--- src/rtl/bram_arb_pkg.sv ---
// -----------------------------------------------------------------------------
// bram_arb_pkg
// Shared types and helpers for the BRAM access arbiter.
//   arb_state_t : arbiter FSM state encoding
//   arb_side_t  : which requester owned the most recent burst
//   cnt_width() : bit width needed to hold a count of 0..n (minimum 1 bit)
// -----------------------------------------------------------------------------
package bram_arb_pkg;

    typedef enum logic [1:0] {
        IDLE     = 2'b00,
        RD_BURST = 2'b01,
        TURN     = 2'b10,
        WR_BURST = 2'b11
    } arb_state_t;

    typedef enum logic {
        RD = 1'b0,
        WR = 1'b1
    } arb_side_t;

    // Width of a counter that must represent every value from 0 to n.
    function automatic int cnt_width(input int n);
        if (n < 1) begin
            return 1;
        end else begin
            return $clog2(n + 1);
        end
    endfunction

endpackage

--- src/rtl/bram_arb_turn_timer.sv ---
// -----------------------------------------------------------------------------
// bram_arb_turn_timer
// Dead-cycle counter used while the arbiter sits in TURN. It counts
// 0..TURN_CYCLES-1 while active and raises done on the final dead cycle,
// then rearms to 0 for the next turnaround.
// Ports:
//   clk    in  system clock
//   rst_n  in  synchronous reset, active low
//   active in  arbiter is in the TURN state
//   done   out last dead cycle of the turnaround (combinational)
// -----------------------------------------------------------------------------
module bram_arb_turn_timer
    import bram_arb_pkg::*;
#(
    parameter int TURN_CYCLES = 10
) (
    input  logic clk,
    input  logic rst_n,
    input  logic active,
    output logic done
);

    localparam int TURN_W = cnt_width(TURN_CYCLES);
    // With no dead cycles the arbiter never enters TURN; the guard only keeps
    // the terminal value well defined.
    localparam int TURN_LAST_I = (TURN_CYCLES > 0) ? (TURN_CYCLES - 1) : 0;
    localparam logic [TURN_W-1:0] TURN_LAST = TURN_W'(TURN_LAST_I);
    localparam logic [TURN_W-1:0] TURN_ONE  = TURN_W'(1);
    localparam logic [TURN_W-1:0] TURN_ZERO = TURN_W'(0);

    logic [TURN_W-1:0] turn_cnt_r;
    logic              done_s;

    assign done_s = active && (turn_cnt_r == TURN_LAST);
    assign done   = done_s;

    // Dead-cycle counter: advances while active, rearms on the final cycle.
    always_ff @(posedge clk) begin
        if (!rst_n) begin
            turn_cnt_r <= TURN_ZERO;
        end else if (done_s) begin
            turn_cnt_r <= TURN_ZERO;
        end else if (active) begin
            turn_cnt_r <= turn_cnt_r + TURN_ONE;
        end
    end

endmodule

--- src/rtl/bram_access_arbiter.sv ---
// -----------------------------------------------------------------------------
// bram_access_arbiter
// Shares one single-port BRAM between a read requester and a write requester.
// A grant covers a whole burst of up to MAX_BURST beats; a burst ends after
// the last beat or as soon as the owning request drops. TURN_CYCLES dead
// cycles with both chip selects low follow every burst, then one IDLE cycle
// picks the next owner. When both sides wait, the side that did not own the
// previous burst wins.
// Ports:
//   clk, rst_n          clock and synchronous active-low reset
//   rd_req/rd_addr      read requester; rd_gnt marks an accepted beat
//   rd_valid/rd_data    read return, one cycle after an accepted beat
//   wr_req/wr_addr/...  write requester; wr_gnt marks an accepted beat
//   bram_cs_rd/_wr      chip selects for read and write windows
//   bram_we/addr/wdata  BRAM command port
//   bram_rdata          BRAM read data, 1-cycle latency
// Grants and BRAM command signals are combinational from the state register
// and the live request, so a beat is accepted in the same cycle it is asked.
// -----------------------------------------------------------------------------
module bram_access_arbiter
    import bram_arb_pkg::*;
#(
    parameter int ADDR_W      = 10,
    parameter int DATA_W      = 32,
    parameter int MAX_BURST   = 10,
    parameter int TURN_CYCLES = 10
) (
    input  logic              clk,
    input  logic              rst_n,
    input  logic              rd_req,
    input  logic [ADDR_W-1:0] rd_addr,
    output logic              rd_gnt,
    output logic              rd_valid,
    output logic [DATA_W-1:0] rd_data,
    input  logic              wr_req,
    input  logic [ADDR_W-1:0] wr_addr,
    input  logic [DATA_W-1:0] wr_data,
    output logic              wr_gnt,
    output logic              bram_cs_rd,
    output logic              bram_cs_wr,
    output logic              bram_we,
    output logic [ADDR_W-1:0] bram_addr,
    output logic [DATA_W-1:0] bram_wdata,
    input  logic [DATA_W-1:0] bram_rdata
);

    localparam int BEAT_W = cnt_width(MAX_BURST);
    localparam logic [BEAT_W-1:0] BEAT_LAST = BEAT_W'(MAX_BURST - 1);
    localparam logic [BEAT_W-1:0] BEAT_ONE  = BEAT_W'(1);
    localparam logic [BEAT_W-1:0] BEAT_ZERO = BEAT_W'(0);
    // Without dead cycles a finished burst falls straight back to IDLE.
    localparam arb_state_t EXIT_STATE = (TURN_CYCLES == 0) ? IDLE : TURN;

    arb_state_t        state_r;
    arb_side_t         last_served_r;
    logic [BEAT_W-1:0] beat_cnt_r;
    logic              rd_valid_r;

    logic              rd_gnt_s;
    logic              wr_gnt_s;
    logic              cs_rd_s;
    logic              cs_wr_s;
    logic              we_s;
    logic [ADDR_W-1:0] addr_s;
    logic [DATA_W-1:0] wdata_s;
    logic              active_req_s;
    logic              burst_end_s;
    logic              turn_active_s;
    logic              turn_done_s;

    assign turn_active_s = (state_r == TURN);

    bram_arb_turn_timer #(
        .TURN_CYCLES (TURN_CYCLES)
    ) u_turn_timer (
        .clk    (clk),
        .rst_n  (rst_n),
        .active (turn_active_s),
        .done   (turn_done_s)
    );

    // Grant and BRAM command decode for the current window.
    always_comb begin
        rd_gnt_s     = 1'b0;
        wr_gnt_s     = 1'b0;
        cs_rd_s      = 1'b0;
        cs_wr_s      = 1'b0;
        we_s         = 1'b0;
        addr_s       = {ADDR_W{1'b0}};
        wdata_s      = {DATA_W{1'b0}};
        active_req_s = 1'b0;
        case (state_r)
            RD_BURST: begin
                rd_gnt_s     = rd_req;
                cs_rd_s      = rd_req;
                addr_s       = rd_addr;
                active_req_s = rd_req;
            end
            WR_BURST: begin
                wr_gnt_s     = wr_req;
                cs_wr_s      = wr_req;
                we_s         = wr_req;
                addr_s       = wr_addr;
                wdata_s      = wr_data;
                active_req_s = wr_req;
            end
            default: begin
                active_req_s = 1'b0;
            end
        endcase
    end

    // A burst closes on its last beat or when the owner stops requesting.
    assign burst_end_s = !active_req_s || (beat_cnt_r == BEAT_LAST);

    // Arbiter FSM, beat counter, fairness memory and read-valid register.
    always_ff @(posedge clk) begin
        if (!rst_n) begin
            state_r       <= IDLE;
            beat_cnt_r    <= BEAT_ZERO;
            last_served_r <= WR;
            rd_valid_r    <= 1'b0;
        end else begin
            rd_valid_r <= rd_gnt_s;
            case (state_r)
                IDLE: begin
                    if (rd_req && wr_req) begin
                        state_r <= (last_served_r == RD) ? WR_BURST : RD_BURST;
                    end else if (rd_req) begin
                        state_r <= RD_BURST;
                    end else if (wr_req) begin
                        state_r <= WR_BURST;
                    end else begin
                        state_r <= IDLE;
                    end
                end
                RD_BURST, WR_BURST: begin
                    if (burst_end_s) begin
                        state_r       <= EXIT_STATE;
                        beat_cnt_r    <= BEAT_ZERO;
                        last_served_r <= (state_r == RD_BURST) ? RD : WR;
                    end else begin
                        beat_cnt_r <= beat_cnt_r + BEAT_ONE;
                    end
                end
                TURN: begin
                    if (turn_done_s) begin
                        state_r <= IDLE;
                    end
                end
                default: begin
                    state_r <= IDLE;
                end
            endcase
        end
    end

    assign rd_gnt     = rd_gnt_s;
    assign wr_gnt     = wr_gnt_s;
    assign bram_cs_rd = cs_rd_s;
    assign bram_cs_wr = cs_wr_s;
    assign bram_we    = we_s;
    assign bram_addr  = addr_s;
    assign bram_wdata = wdata_s;
    assign rd_valid   = rd_valid_r;
    // Read data comes straight from the BRAM; rd_valid qualifies it.
    assign rd_data    = bram_rdata;

endmodule
--- config.mk ---
export PLATFORM = ihp-sg13g2
export DESIGN_NAME = bram_access_arbiter
export DESIGN_NICKNAME = d
export VERILOG_FILES = /design/src/rtl/bram_arb_pkg.sv /design/src/rtl/bram_arb_turn_timer.sv /design/src/rtl/bram_access_arbiter.sv
export SDC_FILE = /design/constraint.sdc
export NUM_CORES = 1
export LEC_CHECK = 0
export ABC_AREA = 0
export BUFFER_PORTS_ARGS = -buffer_cell sg13g2_buf_1
export CORE_MARGIN = 20
export CORE_UTILIZATION = 35
export CTS_BUF_LIST = sg13g2_buf_2 sg13g2_buf_4 sg13g2_buf_8
export DETAILED_ROUTE_END_ITERATION = 10
export PLACE_DENSITY = 0.83
export SYNTH_ARGS = -nofsm -noshare
export SYNTH_HDL_FRONTEND = slang
export SYNTH_SLANG_ARGS = --single-unit
export TNS_END_PERCENT = 20
--- constraint.sdc ---
create_clock -name clk -period 1.4 [get_ports clk]
set_input_delay 0.21 -clock clk [delete_from_list [all_inputs] [get_ports clk]]
set_output_delay 0.21 -clock clk [all_outputs]
set_load 0.01 [all_outputs]
## Word level (Yosys, flattened, before mapping)

Cells that the tools add are included.

| cells by class | value |
|---|---|
| add/subtract/negate cells | 2 |
| reduce and logical (&&, ||, !) cells | 9 |
| muxes and demuxes | 14 |
| bitwise operators | 1 |
| equal/unequal tests | 7 |

Operators by type and width:

| cell | count |
|---|---|
| $mux W32 | 1 |
| $pmux W10 S2 | 1 |
| $mux W2 | 6 |
| $add A4 B1 Y4 const B | 2 |
| $eq A4 B4 Y1 const B | 2 |
| $pmux W2 S3 | 1 |
| $eq A2 B2 Y1 const B | 2 |
| $mux W4 | 1 |
| $ne A2 B2 Y1 const B | 2 |
| $reduce_and A2 Y1 | 2 |
| $reduce_or A2 Y1 | 2 |
| $mux W1 | 3 |
| $eq A2 B1 Y1 const B | 1 |
| $logic_and A1 B1 Y1 | 2 |
| $logic_not A2 Y1 | 1 |
| $pmux W1 S2 | 1 |
| $logic_not A1 Y1 | 1 |
| $logic_or A1 B1 Y1 | 1 |
| $not A1 Y1 | 1 |

| storage, ports and cells | value |
|---|---|
| output and inout bits | 80 |
| word-level logic and storage cells | 38 |
| flip-flop bits (word level) | 12 |
| input bits | 88 |

## Logic depth before layout (Yosys ltp)

Gate-level depths: netlist (run 1).

| logic depth | value |
|---|---|
| depth in word-level cells | 6 |
| gate-level depth with buffers | 6 |
| mapped depth without buffers | 4 |

## Hierarchy

A second synthesis (run 1) with hierarchy kept.

| second synthesis, totals | value |
|---|---|
| cells, all modules | 184 |
| area, all modules | 2102.8 um2 |

By module, submodules not included:

| module | sequential area each (um2) | times used | cells an instance | area each (um2) |
|---|---|---|---|---|
| bram_access_arbiter | 391.9 | 1 | 158 | 1698.2 |
| bram_arb_turn_timer | 196.0 | 1 | 26 | 404.6 |

## Least setup slack after synthesis (run 1)

OpenSTA, ideal clock, no wires.

| timing path | value |
|---|---|
| kind | register to output |
| start | register state_r[0] |
| end | output port rd_gnt |
| buffers on the path | 3 |
| setup slack | 0.453 ns |
| data required time | 1.190 ns |
| data arrival time | 0.737 ns |
| stages on the path, launching flop included | 6 |
| cells stage by stage | dfrbpq_1 buf_8 inv_1 buf_1 nor2_1 buf_1 |

| on the way | value |
|---|---|
| longest elaborated chain between the ends | 2 |

Ends and longest elaborated chain:

| what | RTL line | RTL |
|---|---|---|
| start, declared | bram_access_arbiter.sv:54 | `arb_state_t state_r;` |
| start signal, assigned | bram_access_arbiter.sv:128 | `state_r <= (last_served_r == RD) ? WR_BURST : RD_BURST;` |
| $eq A2 B1 Y1 | -- |  |
| $mux W1 | -- |  |
| end, declared | bram_access_arbiter.sv:32 | `output logic rd_gnt,` |

Every way passes these cells.

## Worst setup path in the final report (run 1)

| timing path | value |
|---|---|
| start | register state_r[1] |
| end | output port bram_wdata[17] |

| on the way | value |
|---|---|
| longest elaborated chain between the ends | 2 |

Ends and longest elaborated chain:

| what | RTL line | RTL |
|---|---|---|
| $eq A2 B2 Y1 | bram_access_arbiter.sv:92 | `case (state_r)` |
| $mux W32 | bram_access_arbiter.sv:92 |  |
| end, declared | bram_access_arbiter.sv:43 | `output logic [DATA_W-1:0] bram_wdata,` |

Every way passes these cells.

==> impl_metrics.ini, run 1 <==
[global_route]
grt-ovfl-total = 0
grt_max_degree = 9
grt_use_total_pct = 5.65
grt_pass1_wl_mm = 8.61
antenna_found_initial = 0
grt_pass1_vias = 1207

[power_and_ir_drop]
p_leak_nw = 183
clkPwrFrac_pct = 17.2
p_switching_w = 0.000207
seqPwrFrac_pct = 56.5
p_comb_share_pct = 26.2
vdd_ir_drop_max_uv = 1420
intPower_w = 0.000669
power_density_nw_per_um2 = 330
switching_share_pct = 23.7

[floorplan]
pin_count = 168
coreArea_um2 = 5480
die-area_um2 = 13600
initial_core_util_pct = 37.5
tap_cells = 0
die_w_um = 117
die_h_um = 117
num_rows = 19

[clock_tree]
cts_tree = done
root_buffer = buf_4
cts_setup_buffers = 0
cts-htree-levels = 1
clk_pin_slew_ps = 40
max-clock-path-buffers = 2
hold_buffers = 0
cts_sinks = 12
insertion_delay_ps = 170
numCtsBuffers = 3
cts_resized = 0

[synth]
yosysMostFrequentCell = buf_1
syn_avg_cell_area_um2 = 11.5
yosys_warnings = 1
yosysSeqAreaShare_pct = 28.6
ys_top_cells_by_area = dfrbpq_1 (29%), and2_1 (15%), buf_1 (13%)
synth_top_area_share_pct = 28.6
synth.distinct_cells = 25
netlist_instances = 179
yosysTopAreaCell = dfrbpq_1
synth_seq_cells = 12
synthesis.area_um2 = 2060
synth_flop_cell = dfrbpq_1
synth_commonest_cells = buf_1 (38), and2_1 (35), a21oi_1 (15), nand2_1 (15)

[sta]
hold_viol_final = 0
relSlewSlack_pct = 91.8
drv_fanout = 0
max_freq_mhz = 776
finalSetupTns_ps = 0
finClkSkew_ps = 0.788
rsz0062_at_grt = false
finalSetupViolations = 0
final.period_utilization_pct = 92.0
tightest_slew_ps = 207
period_minus_slack_ps = 1290
fin_ws_ps = 112
finalMaxSlewViolations = 0

[placed_design]
port_buffers = 103
dpl.cell_count = 261
place_hpwl_mm = 5.23
post-place-ws_ps = 296
dpl_cell_area_um2 = 2610
globalplace.congestion = 0.604

[route]
drc = 0
routedWlPerCell_um = 22.0
metal3WireLength_mm = 2.50
finalWirelength_mm = 5.80
antenna_left = 0
drt_iter0_drc = 92
firstDrtPassIters = 4
wirelength_metal2_mm = 3.15
wl_metal4_um = 147
vias_per_cell = 4.73
via_count = 1250

[critical_path]
critPathKind = flop to primary output
critPathRequiredTime_ps = 1190
setup.worst_path.end_class = primary output
arrival_ps = 1080
crit_fanout = 8
rrSetupSlack_ps = 380
cp-start-kind = flop

[flow_run]
drv_cap = 0

[layout]
nets = 354
drive_gt1_share_pct = 1.52
diodes = 0
design_area_um2 = 2660
stdcell_count = 264
area_growth_pct = 29.1

[hold_path]
min_path_type = input pin to flop

[run_status]
status = completed
## placed cells by master, fill, tap and decap left out
cell type  instances
a22oi_1            1
nand3_1            2
and2_1            35
nand4_1            2
o21ai_1            9
a21oi_1           15
and3_1             1
nor3_2             1
xnor2_1            2
nor3_1             2
tiehi             12
nand3b_1           1
nand2_1           15
and4_1             1
nand2b_1          12
xor2_1             2
inv_1              4
dfrbpq_1          12
buf_1            115
buf_4              3
mux2_1             1
or2_1              1
nor2_1            10
nor2b_1            5
## power groups by stage
stage,logic [W],clock network [W],registers (W)
2_1_floorplan,0.000180,0,0.000498
3_3_place_gp,0.000225,0,0.000501
3_5_place_dp,0.000231,0,0.000502
4_1_cts,0.000232,0.000160,0.000495
5_1_grt,0.000257,0.000172,0.000497
6_report,0.000230,0.000151,0.000496
## worst paths after layout
kind | from | end | cells after the start
hold / removal | rst_n | beat_cnt_r[0] | 2
hold reg to reg | last_served_r | last_served_r | 2
setup reg to reg | state_r[1] | beat_cnt_r[1] | 5
setup / recovery | state_r[1] | bram_wdata[17] | 5
## cell families (layout without fill, tap and decap cells)
logic type / Yosys count / after routing / share of synthesized area, %
simple gates: 88 / 88 / 37.7
xor+xnor: 4 / 4 / 2.82
other cells: 1 / 12 / 0.353
flops: 12 / 12 / 28.6
mux: 1 / 1 / 0.882
buf+inv: 48 / 122 / 18.5
compound gates: 25 / 25 / 11.1
## registers in the layout (all words and copies together) (netlist names)
name / flops
beat_cnt_r: 4
state_r: 2
rd_valid: 1
last_served_r: 1
u_turn_timer.turn_cnt_r: 4
## area by class of cell
cell class	instances	area, um2
clock buffer	3	43.5
fill	355	2830
inverter	4	21.8
multi-input combinational	118	1080
sequential	12	588
tie	12	87.1
timing repair buffer	115	835
## routing by layer
layer | up-vias | GRT usage (%) | share of wire (%)
Metal1 | 701 | - | -
Metal4 | 0 | 0.0692 | 2.5
Metal2 | 519 | 14.9 | 54
Metal3 | 30 | 8.46 | 43
Metal5 | - | 0 | 0
## critical path: stages (launching register included)
cell	delay [ps]
dfrbpq_1	230
and2_1	190
buf_1	130
buf_1	150
and2_1	120
buf_1	100
## stage by stage
step / util [%] / hold slack [ps] / power (W)
final: 48.5 / 280 / 0.000877
after global routing: 48.5 / 286 / 0.000926
after CTS: 48.5 / 272 / 0.000887
after detailed placement: 47.7 / 309 / 0.000732
after global placement: 47.7 / 294 / 0.000725
after floorplan: - / 277 / 0.000677
(Power assumes the default switching activity.)
==> inputs of run 2 (changes only) <==
--- a/config.mk
+++ b/config.mk
@@ -12,6 +12,7 @@
 export CTS_BUF_LIST = sg13g2_buf_2 sg13g2_buf_4 sg13g2_buf_8
 export DETAILED_ROUTE_END_ITERATION = 10
 export PLACE_DENSITY = 0.83
+export SETUP_SLACK_MARGIN = 0.3
 export SYNTH_ARGS = -nofsm -noshare
 export SYNTH_HDL_FRONTEND = slang
 export SYNTH_SLANG_ARGS = --single-unit
==> run 2 against run 1 <==
Hold slack worse by 26 ps. Cell count is 0.76% higher. Clock skew is 0.73 ps higher. Clock-buffer cell count stayed put. Critical endpoint is now bram_wdata[15]. Sequential cell count stayed put. Via count is 1.4% higher.
==> impl_metrics.ini, run 2 (synthesis results as in run 1) <==
[route]
finalWirelength_mm = 6.07
firstDrtPassIters = 4
highest_layer = Metal4
metal3WireLength_mm = 2.56
via_count = 1268
drt_iter0_drc = 94
wl_metal4_um = 101
antenna_left = 0
wirelength_metal2_mm = 3.41
vias_per_cell = 4.77
drc = 0
routedWlPerCell_um = 22.8

[placed_design]
port_buffers = 103
place_hpwl_mm = 5.23
dpl.cell_count = 261
globalplace.congestion = 0.604

[layout]
stdcell_count = 266
mostFrequentLayoutCell = buf_1
area_growth_pct = 37.3
fin_util_pct = 51.5
drive_gt1_share_pct = 16.2
num-fill-cells = 342
largest_registers = beat_cnt_r (4), u_turn_timer.turn_cnt_r (4), state_r (2)
diodes = 0
nets = 356
final_cell_mix = buf_1 (86), and2_1 (33), buf_2 (24), nand2_1 (15), a21oi_1 (14)

[power_and_ir_drop]
p_leak_nw = 178
power_density_nw_per_um2 = 326
vdd_ir_drop_max_uv = 1130

[sta]
finalSetupTns_ps = 0
tightest_slew_ps = 201
rsz0062_at_grt = true
max_freq_mhz = 914
final.period_utilization_pct = 78.1
hold_slack_ps = 254
finalMaxSlewViolations = 0
finalSetupViolations = 0
finClkSkew_ps = 1.51
period_minus_slack_ps = 1090
hold_viol_final = 0
relSlewSlack_pct = 92.0
drv_fanout = 0

[floorplan]
initial_core_util_pct = 37.5
num_rows = 19
pin_count = 168
die_w_um = 117
tap_cells = 0
die_h_um = 117
die-area_um2 = 13600
coreArea_um2 = 5480

[critical_path]
critPathRequiredTime_ps = 1190
cp_slowest_cell = dfrbpq_2
arrival_ps = 880
path_buf_inv = 3
cp-start-kind = flop
setup.worst_path.end_class = primary output
crit_path_max_incr_delay_ps = 210
crit_chain = and2_2, buf_8, buf_8, and2_1, buf_2
cpLargestDelayFamily = simple AND/OR/NAND/NOR gates
crit_fanout = 8
critPathKind = flop to primary output
path_common_cell = buf_8

[global_route]
grt-ovfl-total = 0
grt_pass1_vias = 1219
grt_pass1_wl_mm = 8.76
grt_max_degree = 9
grt_use_total_pct = 5.74
antenna_found_initial = 0

[clock_tree]
cts_tree = done
root_buffer = buf_4
cts-htree-levels = 1
numCtsBuffers = 3
hold_buffers = 0
max-clock-path-buffers = 2
cts_sinks = 12
insertion_delay_ps = 170
clk_pin_slew_ps = 50

[hold_path]
min_path_type = input pin to flop

[flow_run]
drv_cap = 0

[run_status]
status = completed
run 2: cell types whose count changed in the layout (fill, tap and decap cells not counted), moves of 2 or more:
cell      delta
buf_1       -29
and2_1       -2
buf_8        +4
buf_2       +24
buf_4        +3
dfrbpq_1     -2
dfrbpq_2     +2
and2_2       +2
run 2: final cells by class:
cell class / instances / area (um2) / area share, %
Sequential cell: 12 / 591 / 20.9
Inverter: 4 / 23.6 / 0.835
Tie cell: 12 / 87.1 / 3.08
Multi-Input combinational cell: 118 / 1100 / 38.9
Clock buffer: 3 / 43.5 / 1.54
Timing Repair Buffer: 117 / 980 / 34.7
run 2: per-layer routing:
layer | vias up | track usage [%]
Metal5 | - | 0
Metal3 | 28 | 8.56
Metal1 | 703 | -
Metal4 | 0 | 0.0692
Metal2 | 537 | 15.2
run 2: worst paths after layout:
kind / startpoint / slack [ps] / to / cells after the start
setup reg to reg: state_r[1] / 420 / beat_cnt_r[1] / 5
hold / removal: rd_req / 250 / rd_valid / 3
hold reg to reg: last_served_r / 320 / last_served_r / 2
setup / recovery: state_r[1] / 310 / bram_wdata[15] / 5
run 2: per-stage QoR:
step | power, W | setup slack [ps] | instance area [um2]
floorplan | 0.000677 | 453 | 2140
finish | 0.000920 | 306 | 2830
detailed placement | 0.000732 | 296 | 2610
CTS | 0.000900 | 283 | 2710
global placement | 0.000725 | 345 | 2610
global route | 0.000965 | 246 | 2830
run 2: power breakdown:
group	total, W	switching (W)	internal (W)
logic	0.000269	0.000132	0.000137
clock network	0.000154	0.0000746	0.0000789
registers	0.000498	0.0000122	0.000486
run 2: worst register-to-register path: stages, from the launching register on:
cell and delay, ps:
dfrbpq_2 210, buf_2 110, nand2b_2 140, a22oi_1 190, nand4_1 150, o21ai_1 50
run 2: what timing repair did:
action                                  4_1_cts  5_1_grt
gates resized for setup                      11       34
setup buffers                                 2        0
endpoints found under the setup margin       39       40
pin swaps                                     1        7
==> inputs of run 3 (changes only) <==
--- a/config.mk
+++ b/config.mk
@@ -5,13 +5,13 @@
 export SDC_FILE = /design/constraint.sdc
 export NUM_CORES = 1
 export LEC_CHECK = 0
-export ABC_AREA = 0
+export ABC_AREA = 1
 export BUFFER_PORTS_ARGS = -buffer_cell sg13g2_buf_1
 export CORE_MARGIN = 20
 export CORE_UTILIZATION = 35
 export CTS_BUF_LIST = sg13g2_buf_2 sg13g2_buf_4 sg13g2_buf_8
 export DETAILED_ROUTE_END_ITERATION = 10
-export PLACE_DENSITY = 0.83
+export PLACE_DENSITY = 0.84
 export SETUP_SLACK_MARGIN = 0.3
 export SYNTH_ARGS = -nofsm -noshare
 export SYNTH_HDL_FRONTEND = slang
==> constraint.sdc (replaced) <==
create_clock -name clk -period 1.1 [get_ports clk]
set_input_delay 0.165 -clock clk [delete_from_list [all_inputs] [get_ports clk]]
set_output_delay 0.165 -clock clk [all_outputs]
set_load 0.01 [all_outputs]
==> run 3 against run 2 <==
Via count increased by 2.8%. Final area increased by 4.1%. Non-clock buffer count up 3. Global-route usage rose by 0.54 points. Combinational power rose by 83%. Sequential share of layout area decreased by 0.83 points. Cell count is 4.1% higher. Area after synthesis decreased by 2.3%. Register-to-register slack got worse by 270 ps. Critical path depth did not move. First-iteration DRC count fell by 38%. Sequential power rose by 35%. Critical endpoint is now bram_wdata[1]. Largest cell class is now buffers.
==> impl_metrics.ini, run 3 <==
[route]
vias_per_cell = 4.71
wl_metal4_um = 84
metal3WireLength_mm = 2.91
finalWirelength_mm = 6.55
antenna_left = 0
firstDrtPassIters = 4
wirelength_metal2_mm = 3.55
drt_iter0_drc = 58
via_count = 1304
routedWlPerCell_um = 23.6
drc = 0

[critical_path]
crit_fanout = 8
cp-start-kind = flop
arrival_ps = 830
crit_path_max_incr_delay_ps = 220
path_common_cell = buf_8
cp_slowest_cell = dfrbpq_2
crit_chain = nand2_2, buf_8, buf_8, nor2b_1, buf_1
cpLargestDelayFamily = buffers and inverters
setup.worst_path.end_class = primary output
critPathKind = flop to primary output
path_buf_inv = 3
critPathRequiredTime_ps = 940

[sta]
finClkSkew_ps = 2.82
hold_viol_final = 0
relSlewSlack_pct = 93.9
period_minus_slack_ps = 997
rsz0062_at_grt = true
finalMaxSlewViolations = 0
max_freq_mhz = 1000
finalSetupTns_ps = 0
tightest_slew_ps = 153
final.period_utilization_pct = 90.6
finalSetupViolations = 0
drv_fanout = 0

[global_route]
busiest_layer = Metal2
grt_pass1_wl_mm = 9.38
grt_pass1_vias = 1298
grt_max_degree = 9
metal4_usage_pct = 0.210
grt-ovfl-total = 0
metal2_usage_pct = 15.5
grt_use_total_pct = 6.28
grtUsagemetal3_pct = 10.1
antenna_found_initial = 0

[power_and_ir_drop]
vdd_ir_drop_max_uv = 5220
power_density_nw_per_um2 = 459
p_leak_nw = 168

[synth]
yosysSeqAreaShare_pct = 29.2
ys_top_cells_by_area = dfrbpq_1 (29%), nor2b_1 (15%), buf_1 (14%)
synth_flop_cell = dfrbpq_1
synth_commonest_cells = buf_1 (38), nor2b_1 (34), nand2_1 (23)
netlist_instances = 183
yosysTopAreaCell = dfrbpq_1
yosys_warnings = 1
syn_avg_cell_area_um2 = 11.0
yosysMostFrequentCell = buf_1
synth_seq_cells = 12
synthesis.area_um2 = 2010
synth_top_area_share_pct = 29.2
synth.distinct_cells = 19

[clock_tree]
max-clock-path-buffers = 2
root_buffer = buf_4
cts-htree-levels = 1
insertion_delay_ps = 170
hold_buffers = 0
cts_tree = done
cts_sinks = 12
numCtsBuffers = 3
clk_pin_slew_ps = 40

[floorplan]
tap_cells = 0
coreArea_um2 = 5410
die-area_um2 = 13400
initial_core_util_pct = 37.1
die_h_um = 116
die_w_um = 116
pin_count = 168
num_rows = 19

[flow_run]
drv_cap = 0

[layout]
nets = 367
area_growth_pct = 46.3
drive_gt1_share_pct = 27.4
mostFrequentLayoutCell = buf_1
diodes = 0
largest_registers = beat_cnt_r (4), u_turn_timer.turn_cnt_r (4), state_r (2)
final_cell_mix = buf_1 (79), buf_2 (33), nand2_1 (22), inv_1 (19), nor2b_2 (18)
design_area_um2 = 2940
fin_util_pct = 54.3

[placed_design]
dpl_cell_area_um2 = 2580
port_buffers = 103
place_hpwl_mm = 5.61
globalplace.congestion = 0.626

[hold_path]
min_path_type = input pin to flop

[run_status]
status = completed
## run 3: cell types whose count changed in the layout (fill, tap and decap cells not counted), sizes merged, moves of 3 or more
cell,change
inv,+17
a21oi,-9
and2,-35
nor2b,+29
nand3,+5
buf,+3
nand2b,-12
nand2,+14
o21ai,+5
## run 3: worst paths after layout
path | start | end | slack (ps) | cells after the start
setup reg to reg | state_r[0] | beat_cnt_r[2] | 150 | 8
setup / recovery | state_r[1] | bram_wdata[1] | 100 | 5
hold reg to reg | last_served_r | last_served_r | 310 | 2
hold / removal | rst_n | state_r[1] | 220 | 3
## run 3: logic make-up (layout without fill, tap and decap cells)
group,after synthesis,after routing,share of synthesized area (%)
AO/OA/AOI/OAI,20,20,9.03
flip-flops,12,12,29.2
XOR/XNOR,4,4,2.89
other,1,12,0.361
buffers and inverters,61,144,22.4
AND/OR/NAND/NOR,85,85,36.1
## run 3: what timing repair did
item                                    CTS  global route
pin swaps                                 2             2
setup buffers                             3             6
hold endpoints to repair                  0             0
gates resized for setup                  46            28
endpoints found under the setup margin   57            57
## run 3: report_power, final
group | switching [W] | internal (W)
logic | 0.000246 | 0.000246
clock network | 0.0000873 | 0.000100
registers | 0.0000282 | 0.000642
total | 0.000362 | 0.000988
## run 3: stage by stage
| stage | setup slack [ps] | cells | power, W | hold WS (ps) |
|---|---|---|---|---|
| 2_1_floorplan | 305 | 194 | 0.000959 | 251 |
| 3_3_place_gp | 187 | 265 | 0.00104 | 284 |
| 4_1_cts | 110 | 271 | 0.00131 | 215 |
| 3_5_place_dp | 124 | 265 | 0.00105 | 292 |
| 6_report | 103 | 277 | 0.00135 | 218 |
| 5_1_grt | 67.6 | 277 | 0.00142 | 234 |
## run 3: area by class of cell
type | instances | area [um2]
fillers | 343 | 2470
tie cells | 12 | 87.1
flip-flops and latches | 12 | 591
clock buffers | 3 | 43.5
multi-input cells | 109 | 1040
inverters | 21 | 125
repair buffers | 120 | 1050
## run 3: worst register-to-register path, stage by stage, from the launching register on
cell and delay [ps]:
dfrbpq_2 220, buf_8 90, nand3_1 90, buf_1 100, nand2_2 40, nand2_2 90, nand2_2 60, nand2_2 80
nor2_1 60
## run 3: metal layers
metal   vias up  part of all wire [%]
Metal5        -                     0
Metal4        0                   1.3
Metal3       22                    44
Metal2      569                    54
Metal1      713                     -
